[src/rtl/fl_head_ckpt.sv]
`default_nettype none
// ============================================================================
// Module      : fl_head_ckpt
// Description : Branch checkpoint table that snapshots the free-list head on
//               each branch dispatch, retires resolved branches in order and
//               issues a one-cycle recover pulse carrying the saved head on a
//               mispredict.
// Revision    : 1.0 - initial release
// ============================================================================
module fl_head_ckpt #(
    parameter int DEPTH  = 4,
    parameter int TAG_W  = 2,
    parameter int HEAD_W = 5
) (
    input  logic              clk,
    input  logic              rst,
    input  logic              br_dispatch_en_i,
    input  logic [HEAD_W-1:0] fl_head_i,
    input  logic              br_resolve_en_i,
    input  logic [TAG_W-1:0]  br_tag_i,
    input  logic              br_mispredict_i,
    output logic              ckpt_ack_o,
    output logic [TAG_W-1:0]  br_tag_o,
    output logic              full_o,
    output logic [TAG_W:0]    cnt_o,
    output logic              rc_en_o,
    output logic [HEAD_W-1:0] rc_head_o
);

    localparam logic [TAG_W:0] c_DEPTH_CNT = DEPTH[TAG_W:0];

    logic [HEAD_W-1:0] head_q [DEPTH];
    logic [DEPTH-1:0]  valid_q, valid_d;
    logic [DEPTH-1:0]  resolved_q, resolved_d;
    logic [TAG_W-1:0]  oldest_q, oldest_d;
    logic [TAG_W-1:0]  tail_q, tail_d;
    logic [TAG_W:0]    cnt_q, cnt_d;
    logic              rc_en_q;
    logic [HEAD_W-1:0] rc_head_q;

    logic              w_mis_req;
    logic              w_mis_ok;
    logic              w_cor_ok;
    logic              w_free;
    logic              w_ack;
    logic [TAG_W-1:0]  w_dist;
    logic [TAG_W:0]    w_young;

    // A mispredict request blocks dispatch even if its tag turns out invalid;
    // the acknowledge is kept simple and the requester simply retries.
    assign w_mis_req = br_resolve_en_i & br_mispredict_i;
    assign w_mis_ok  = w_mis_req & valid_q[br_tag_i];
    assign w_cor_ok  = br_resolve_en_i & ~br_mispredict_i & valid_q[br_tag_i];
    // The oldest entry is not freed when the mispredict itself flushes it.
    assign w_free    = valid_q[oldest_q] & resolved_q[oldest_q]
                       & ~(w_mis_ok & (br_tag_i == oldest_q));
    assign w_ack     = br_dispatch_en_i & ~full_o & ~w_mis_req & ~rc_en_q;
    // Distance of the mispredicted tag from the oldest entry, and the number
    // of entries from that tag up to the youngest (the ones to flush).
    assign w_dist    = br_tag_i - oldest_q;
    assign w_young   = cnt_q - {1'b0, w_dist};

    assign ckpt_ack_o = w_ack;
    assign br_tag_o   = tail_q;
    assign full_o     = (cnt_q == c_DEPTH_CNT);
    assign cnt_o      = cnt_q;
    assign rc_en_o    = rc_en_q;
    assign rc_head_o  = rc_head_q;

    // Next-state computation for occupancy bits, pointers and count.
    always_comb begin : p_next
        logic [TAG_W-1:0] off;
        off        = '0;
        valid_d    = valid_q;
        resolved_d = resolved_q;
        oldest_d   = oldest_q;
        tail_d     = tail_q;
        cnt_d      = cnt_q;

        if (w_free) begin
            valid_d[oldest_q]    = 1'b0;
            resolved_d[oldest_q] = 1'b0;
            oldest_d             = oldest_q + 1'b1;
        end

        if (w_cor_ok) begin
            resolved_d[br_tag_i] = 1'b1;
        end

        if (w_ack) begin
            valid_d[tail_q]    = 1'b1;
            resolved_d[tail_q] = 1'b0;
            tail_d             = tail_q + 1'b1;
        end

        if (w_mis_ok) begin
            // Flush every entry whose circular offset from the tag is within
            // the younger span; this also covers the full case (tail==tag).
            for (int i = 0; i < DEPTH; i++) begin
                off = TAG_W'(i) - br_tag_i;
                if ({1'b0, off} < w_young) begin
                    valid_d[i]    = 1'b0;
                    resolved_d[i] = 1'b0;
                end
            end
            tail_d = br_tag_i;
            cnt_d  = {1'b0, w_dist} - {{TAG_W{1'b0}}, w_free};
        end else if (w_ack && !w_free) begin
            cnt_d = cnt_q + 1'b1;
        end else if (!w_ack && w_free) begin
            cnt_d = cnt_q - 1'b1;
        end
    end

    // Control state and recover outputs; reset wins over everything.
    always_ff @(posedge clk) begin
        if (!rst) begin
            valid_q    <= '0;
            resolved_q <= '0;
            oldest_q   <= '0;
            tail_q     <= '0;
            cnt_q      <= '0;
            rc_en_q    <= 1'b0;
            rc_head_q  <= '0;
        end else begin
            valid_q    <= valid_d;
            resolved_q <= resolved_d;
            oldest_q   <= oldest_d;
            tail_q     <= tail_d;
            cnt_q      <= cnt_d;
            rc_en_q    <= w_mis_ok;
            if (w_mis_ok) begin
                rc_head_q <= head_q[br_tag_i];
            end
        end
    end

    // Head snapshot storage, written on allocation and never reset.
    always_ff @(posedge clk) begin
        if (w_ack) begin
            head_q[tail_q] <= fl_head_i;
        end
    end

endmodule
`default_nettype wire

[config.mk]
export PLATFORM = ihp-sg13g2
export DESIGN_NAME = fl_head_ckpt
export DESIGN_NICKNAME = d
export VERILOG_FILES = /design/src/rtl/fl_head_ckpt.sv
export SDC_FILE = /design/constraint.sdc
export NUM_CORES = 1
export LEC_CHECK = 0
export ABC_AREA = 1
export BUFFER_PORTS_ARGS = -buffer_cell sg13g2_buf_1
export CAP_MARGIN = 5
export CORE_UTILIZATION = 63
export DETAILED_ROUTE_END_ITERATION = 12
export PLACE_DENSITY_LB_ADDON = 0.25
export SYNTH_ARGS = -nofsm -noshare
export SYNTH_HDL_FRONTEND = slang
export SYNTH_SLANG_ARGS = --single-unit
[constraint.sdc]
create_clock -name clk -period 2.4 [get_ports clk]
set_clock_uncertainty 0.2 [all_clocks]
set_input_delay 0 -clock clk [delete_from_list [all_inputs] [get_ports clk]]
set_output_delay 0 -clock clk [all_outputs]
set_load 0.05 [all_outputs]
# Yosys cells after proc, flatten, opt, wreduce, memory -nomap -nowiden
# Memories as Yosys holds them, arrays and structs flattened. A register that Yosys moved wholly into a read port is not among the register bits.
# Cells that the tools add are included.
[word_totals] reg_bits=16 ram_bits=20 input_bits=12 out_inout_bits=13 wordCells=96 mem_count=1
[mem_list] name="head_q" words=4 word_bits=5 read_ports=1 rd_ports_with_merged_regs=1 write_ports=1 line="32" text="logic [HEAD_W-1:0] head_q [DEPTH];"
[classes] add_sub_neg=11 order_cmp=10 n_eq_ne=2 mux=34 bitwise=22 reduce_logical=10
[ops] cell="2-to-1 mux 4 bit" count=7
[ops] cell="2-to-1 mux 1 bit" count=16
[ops] cell="bitwise AND 4 bit" count=3
[ops] cell="less-than comparator 2 x 3 -> 1 bit" count=4
[ops] cell="bitwise AND 1 bit" count=10
[ops] cell="less-than comparator 2 x 3 -> 1 bit (second input constant)" count=3
[ops] cell="2-to-1 mux 3 bit" count=3
[ops] cell="inverter 4 bit" count=2
[ops] cell="OR 4 bit" count=2
[ops] cell="binary-select mux 1 bit (select 2 bit)" count=3
[ops] cell="demux 1 bit (select 2 bit)" count=3
[ops] cell=">= comparator 2 x 1 -> 1 bit (second input constant)" count=3
[ops] cell="logical AND 1 bit" count=5
[ops] cell="inverter 1 bit" count=5
[ops] cell="adder 2 x 1 -> 2 bit (second input constant)" count=2
[ops] cell="2-to-1 mux 2 bit" count=2
[ops] cell="subtractor 1 x 2 -> 2 bit (first input constant)" count=2
[ops] cell="subtractor 2 bit (first input constant)" count=2
[ops] cell="adder 3 x 1 -> 3 bit (second input constant)" count=1
[ops] cell="== test 3 bit (second input constant)" count=1
[ops] cell="zero test 1 bit" count=3
[ops] cell="nonzero test 3 bit" count=1
[ops] cell="subtractor 2 x 1 -> 3 bit" count=1
[ops] cell="subtractor 3 x 1 -> 3 bit (second input constant)" count=1
[ops] cell="4 further kinds" count=4

# Logic depth before layout (Yosys ltp)
# Gate-level depths: netlist of the first run.
[depth] word_depth=13 mapped_depth=15

# Worst setup path after synthesis of the first run
# OpenSTA, ideal clock, no wires.
[synth_timing] kind="reg-to-reg" from="register cnt_q[2] (netlist: cnt_o[2])" to="register cnt_q[2] (netlist: cnt_o[2])" setup_time_ps=124 arrival_ps=1783 required_time_ps=2076 slack_ps=294 stages_incl_launch_ff=11 synth_period_minus_slack_ps=2106 path_cell_list="dfrbpq_1 -> inv_1 -> nor3_1 -> inv_1 -> nand2_1 -> inv_1 -> nand2_2 -> xnor2_1 -> or2_1 -> nand2_1 -> a21oi_1"
[synth_via] elab_chain_cells=8
[synth_lines] element="start: declaration" line="37" text="logic [TAG_W:0] cnt_q, cnt_d;"
[synth_lines] element="start signal: assignment" line="130" text="cnt_q <= cnt_d;"
[synth_lines] element="== test 3 bit (*)" line="65" text="assign full_o = (cnt_q == c_DEPTH_CNT);"
[synth_lines] element="net full_o" line="24" text="output logic full_o,"
[synth_lines] element="inverter 1 bit (*)" line="57" text="assign w_ack = br_dispatch_en_i & ~full_o & ~w_mis_req & ~rc_en_q;"
[synth_lines] element="bitwise AND 1 bit (*) (3 in series)" line="57"
[synth_lines] element="net ckpt_ack_o" line="22" text="output logic ckpt_ack_o,"
[synth_lines] element="logical AND 1 bit or zero test 1 bit (tied branches)" line="108, 110"
[synth_lines] element="2-to-1 mux 3 bit or logical AND 1 bit (tied branches)" line="108, 110"
[synth_lines] element="2-to-1 mux 3 bit or nonzero test 3 bit (tied branches)"
# Mark *: on every way through the listed nets, which the timed path passes. The rest lies on a longest branch. The select of a mux whose other input is x is not followed.
# A chain may end at the register's enable or synchronous reset.

# Worst setup path after layout of the first run
[layout_timing] from="input port br_tag_i[0]" to="register tail_q[1] (netlist: br_tag_o[1])"
[layout_via] elab_chain_cells=4
[layout_lines] element="start: declaration" line="20" text="input logic [TAG_W-1:0] br_tag_i,"
[layout_lines] element="binary-select mux 1 bit (select 2 bit) (*)" line="52" text="assign w_mis_ok = w_mis_req & valid_q[br_tag_i];"
[layout_lines] element="2-to-1 mux 1 bit (implied by the code) (*)" line="52"
[layout_lines] element="bitwise AND 1 bit (*)" line="52"
[layout_lines] element="2-to-1 mux 2 bit or nonzero test 2 bit (tied branches)"
[layout_lines] element="end signal: assignment" line="129" text="tail_q <= tail_d;"
[layout_lines] element="end: declaration" line="36" text="logic [TAG_W-1:0] tail_q, tail_d;"
# Mark *: on every way between the ends. The rest lies on a longest branch, timed or not. The select of a mux whose other input is x is not followed.

==> flow_summary.ini, run 1 <==
[worst_hold_path]
min-delay-path-class = in2reg

[timing]
finalSetupViolCount = 0
post-route-period-util_pct = 81.97
tightest_slew_ns = 0.3651
rsz0062_at_grt = no
hold_violations = 0
hold_ws_ns = 0.01580
tns_ns = 0
max_freq_mhz = 508.3
drv_fanout = 0
drv_slew = 0
slew_headroom_pct = 85.44
min_period_ns = 1.967

[power]
cellLeakagePower_nw = 117.5
ir_worst_vdd_uv = 2525
power.density_nw_per_um2 = 368.8

[yosys]
yosysSeqAreaShare_pct = 48.43
synthCells = 289
synth_area_um2 = 4148
synth_cell_types = 27
synth_seq_cells = 41
synth_top_flop_cell = dfrbpq_1
avgSynthCellArea_um2 = 14.35
yosysWarnings = 1

[route]
drt_iter0_markers = 179
routed_wl_um = 7518
drc = 0
routedWlPerCell_um = 19.94
dr.pass1.iters = 4
dr_total_vias = 2056
viasPerCell = 5.454
drtAntennaViolNets = 0

[setup_path]
path_delay_family = buffers and inverters
cp_slowest_cell = dlygate4sd3_1
crit_buf_inv = 6
path_class = in2reg
crit_path_end_kind = flip-flop
critPathLaunchType = primary input
arrival_ns = 1.83
cp_data_required_time_ns = 2.27
cp_max_fo = 8
crit_top_cell = buf_1
critPathMaxStageDelay_ns = 0.34
crit_chain = dlygate4sd3_1 -> buf_1 -> nand2_1 -> nor2b_1 -> nor2_1 -> nand2_1 -> inv_1 -> nor2_1 -> buf_1 -> buf_1 -> buf_1 -> nor2_1 -> a221oi_1

[die]
pin_count = 25
core_um2 = 6401
dieWidth_um = 116.1
row_count = 21
die_h_um = 116.1
tapCellCount = 0
start_util_pct = 64.80
die_area_um2 = 13490

[cts]
clockRootBuffer = buf_4
clk_path_buf_depth = 2
clk_latency_ns = 0.23
holdBufCountCts = 8
cts_made_buffers = 9
cts.clk_slew.worst_paths_ns = 0.04
htree_levels = 3
postCtsSetupRepairBufs = 0
post_cts_resized = 0
cts_tree = done
cts_sinks = 41

[placement]
gp_congestion = 0.4867
dpl_cell_area_um2 = 4556
place_inst = 353
place_hpwl_um = 5787
port_buffers = 24

[global_routing]
grt_remaining_overflow = 0
antenna_found_initial = 0
grt_pass1_wl_um = 12670
grt_pass1_vias = 2061
grt_max_degree = 9
grtUsageTotal_pct = 8.300

[status]
status = completed

[finish]
fin_util_pct = 75.85
drive_gt1_share_pct = 5.570
final_area_um2 = 4855
fin_nets = 384
area_delta_synth_final_pct = 17.06
fin_cells = 377
antennaDiodeCount = 0

[job]
cap_violations = 0
[layer usage]
| metal | up-vias | track usage, % | wire length, µm |
|---|---|---|---|
| Metal1 | 1116 | - | - |
| Metal2 | 878 | 23.18 | 4070 |
| Metal3 | 58 | 11.60 | 3029 |
| Metal4 | 4 | 0 | 357 |
| Metal5 | - | 0 | 60 |
[sequential cells by signal (all words and copies together), names as in the netlist]
register    flops
br_tag_o        2
oldest_q        2
head_q         20
rc_en_o         1
resolved_q      4
cnt_o           3
valid_q         4
rc_head_o       5
[final timing paths]
kind | cells past startpoint | slack (ns) | startpoint | to
worst min register to register | 2 | 0.10 | head_q[2][0]$_DFFE_PP_ | head_q[2][0]$_DFFE_PP_
worst max register to register | 9 | 0.59 | cnt_o[0]$_SDFFE_PN0P_ | br_tag_o[1]$_SDFFE_PN0P_
worst min-delay path | 3 | 0.02 | br_tag_i[1] | br_tag_o[1]$_SDFFE_PN0P_
worst max-delay path | 13 | 0.43 | br_tag_i[0] | br_tag_o[1]$_SDFFE_PN0P_
[power by group]
group | total (mW) | internal, mW | switching [mW]
Combinational | 0.288 | 0.113 | 0.175
Sequential | 1.20 | 1.14 | 0.0593
Clock | 0.307 | 0.147 | 0.160
[stage by stage]
step,worst slack [ns],power (mW)
floorplan,0.2935,1.409
global placement,0.6149,1.466
detailed placement,0.5658,1.484
CTS,0.4472,1.796
global route,0.3160,1.876
finish,0.4327,1.791
[cell families (layout without fill, tap and decap cells)]
logic type / Yosys count / count (layout) / share of synthesized area, %
other cells: 1 / 41 / 0.1750
flops: 41 / 41 / 48.43
simple gates: 119 / 119 / 23.54
compound gates: 74 / 74 / 16.92
xor+xnor: 9 / 9 / 3.150
buf+inv: 45 / 93 / 7.788
[tightest hold or removal path, delay by kind of cell]
kind                   cells  cell delay, ns
buffers and inverters      2            0.28
AO/OA/AOI/OAI              1            0.12
[synth_stat cells (all sizes together) (6+ instances only)]
cell | instances | share of area (%)
a21oi | 39 | 8.5
a22oi | 14 | 3.7
and2 | 6 | 1.3
buf | 10 | 3.2
dfrbpq | 41 | 48
inv | 35 | 4.6
nand2 | 38 | 7.0
nand3 | 12 | 2.6
nor2 | 44 | 8.1
nor2b | 7 | 1.7
nor3 | 6 | 1.3
o21ai | 20 | 4.4
xnor2 | 8 | 2.8
[cell usage in the layout (no fill, tap or decap), types with 2 or more instances in the layout]
cell type      instances
and2_1                 6
nand3b_1               2
a22oi_1               14
buf_1                 33
dfrbpq_1              41
nor2b_2                2
nor3_1                 6
nor2_2                 4
tiehi                 41
nor2_1                40
xnor2_1                8
nand2_1               34
nand2b_1               2
buf_4                  9
o21ai_1               20
a21oi_1               39
nor2b_1                5
dlygate4sd3_1          8
inv_1                 41
nand2_2                4
nand3_1               12
[layout make-up]
type	count	area, µm²
clock buffer	9	130.6
clock inverter	7	38.10
fill	301	1546
inverter	35	192.3
multi-input combinational	202	1809
sequential	41	2009
tie	41	297.6
timing repair buffer	42	379.2
Note: power is estimated with default switching activity, not from simulation.
==> run 2, diff against run 1 <==
Settings changed: CORE_UTILIZATION 63 to 59.
Clock period 2.4 ns to 1.89 ns, I/O delays scaled along.
==> flow_summary.ini, run 2 (same netlist as run 1, synthesis figures left out) <==
[route]
drc = 0
drtAntennaViolNets = 0
metal2Wirelength_um = 4269
routed-wl-metal4_um = 613
dr_total_vias = 2208
drt_iter0_markers = 166
dr.pass1.iters = 4
viasPerCell = 5.705
routed_wl_um = 8213
routedWlPerCell_um = 21.22
routed-wl-metal3_um = 3330

[finish]
fill_cells = 315
final_area_um2 = 4955
fin_nets = 394
antennaDiodeCount = 0
regMostFlops = head_q
largest_register_ffs = 20
layout_common_cells = 41 x inv_1, 41 x dfrbpq_1, 41 x tiehi
fin_cells = 387
drive_gt1_share_pct = 5.943
area_delta_synth_final_pct = 19.47

[job]
cap_violations = 0

[cts]
cts_sinks = 41
cts.clk_slew.worst_paths_ns = 0.04
clk_latency_ns = 0.23
htree_levels = 3
post_cts_resized = 0
clk_path_buf_depth = 2
cts_made_buffers = 9
cts_tree = done
clockRootBuffer = buf_4

[timing]
tightest_slew_ns = 0.2520
post-route-period-util_pct = 93.35
finalSetupViolCount = 0
tns_ns = 0
rsz0062_at_grt = no
drv_fanout = 0
hold_violations = 0
final.setup.worst_slack_ns = 0.1257
min_period_ns = 1.764
max_freq_mhz = 566.8
hold_ws_ns = 0.05277
drv_slew = 0
slew_headroom_pct = 89.95

[global_routing]
antenna_found_initial = 0
grt_max_degree = 9
grt_pass1_wl_um = 13530
grtUsageTotal_pct = 8.517
grt_pass1_vias = 2252
grt_remaining_overflow = 0

[die]
pin_count = 25
core_um2 = 6630
die_h_um = 118.8
die_area_um2 = 14120
start_util_pct = 62.56
row_count = 21
tapCellCount = 0
dieWidth_um = 118.8

[power]
ir_worst_vdd_uv = 4687
cellLeakagePower_nw = 124.9
power.density_nw_per_um2 = 462.6

[setup_path]
path_class = in2reg
critPathLaunchType = primary input
crit_path_end_kind = flip-flop
crit_top_cell = xnor2_1
crit_chain = dlygate4sd3_1 -> buf_1 -> xnor2_1 -> xnor2_1 -> xnor2_1 -> xor2_1 -> nor2_1 -> nor2_1 -> nand2_1 -> nand2_1 -> nand2_2 -> nor2_2
critPathMaxStageDelay_ns = 0.35
path_delay_family = XOR/XNOR gates
crit_buf_inv = 2
cp_max_fo = 8
rrSetupSlack_ns = 0.16
cp_slowest_cell = dlygate4sd3_1
cp_data_required_time_ns = 1.79
arrival_ns = 1.67

[worst_hold_path]
min-delay-path-class = in2reg

[placement]
dpl_worst_slack_ns = 0.1787
gp_congestion = 0.4844
port_buffers = 24
place_inst = 357
place_hpwl_um = 6307
dpl_cell_area_um2 = 4592

[status]
status = completed
run 2: cell count changes in the layout (fill, tap and decap cells not counted):
cell | previous run | this run
buf_2 | 1 | 2
buf_1 | 33 | 40
dlygate4sd3_1 | 8 | 10
nor3_2 | 0 | 1
nor3_1 | 6 | 5
run 2: worst paths after layout:
path,startpoint,end,cells past startpoint
worst max-delay path,br_tag_i[1],valid_q[2]$_SDFF_PN0_,12
worst min-delay path,br_mispredict_i,resolved_q[3]$_SDFF_PN0_,6
worst max register to register,oldest_q[0]$_SDFFE_PN0P_,valid_q[2]$_SDFF_PN0_,11
worst min register to register,head_q[1][1]$_DFFE_PP_,head_q[1][1]$_DFFE_PP_,2
run 2: layer usage:
layer,part of all wire (%),vias to the layer above,GRT usage (%)
Metal5,0,-,0
Metal4,7.5,0,0
Metal3,41,85,12.63
Metal2,52,995,22.67
Metal1,-,1128,-
run 2: metrics by stage:
| step | util (%) | power (mW) |
|---|---|---|
| 5_1_grt | 74.74 | 2.400 |
| 4_1_cts | 74.27 | 2.290 |
| 6_report | 74.74 | 2.292 |
| 3_3_place_gp | 69.27 | 1.870 |
| 2_1_floorplan | - | 1.790 |
| 3_5_place_dp | 69.27 | 1.889 |
run 2: what timing repair did:
action                                 CTS  global route
hold buffers                            10             0
setup endpoints to repair                0             5
setup buffers                            0             4
endpoints found under the hold margin   34             0
run 2: report_power, final:
part | switching (mW) | internal (mW) | total (mW)
clock | 0.208 | 0.186 | 0.395
sequential | 0.0761 | 1.44 | 1.52
combinational | 0.227 | 0.150 | 0.378
run 2: worst min-delay path, stage by stage:
cell and delay (ns):
buf_1 0.06, nand3b_1 0.07, inv_1 0.09, a22oi_1 0.11, nor2_1 0.04, nor2b_1 0.07
run 2: layout make-up:
| type | count | area [µm²] | area share, % |
|---|---|---|---|
| sequential | 41 | 2009 | 40.53 |
| multi-input combinational | 202 | 1816 | 36.65 |
| timing repair buffer | 52 | 471.7 | 9.520 |
| tie | 41 | 297.6 | 6.005 |
| inverter | 35 | 192.3 | 3.881 |
| clock buffer | 9 | 130.6 | 2.636 |
| clock inverter | 7 | 38.10 | 0.7689 |
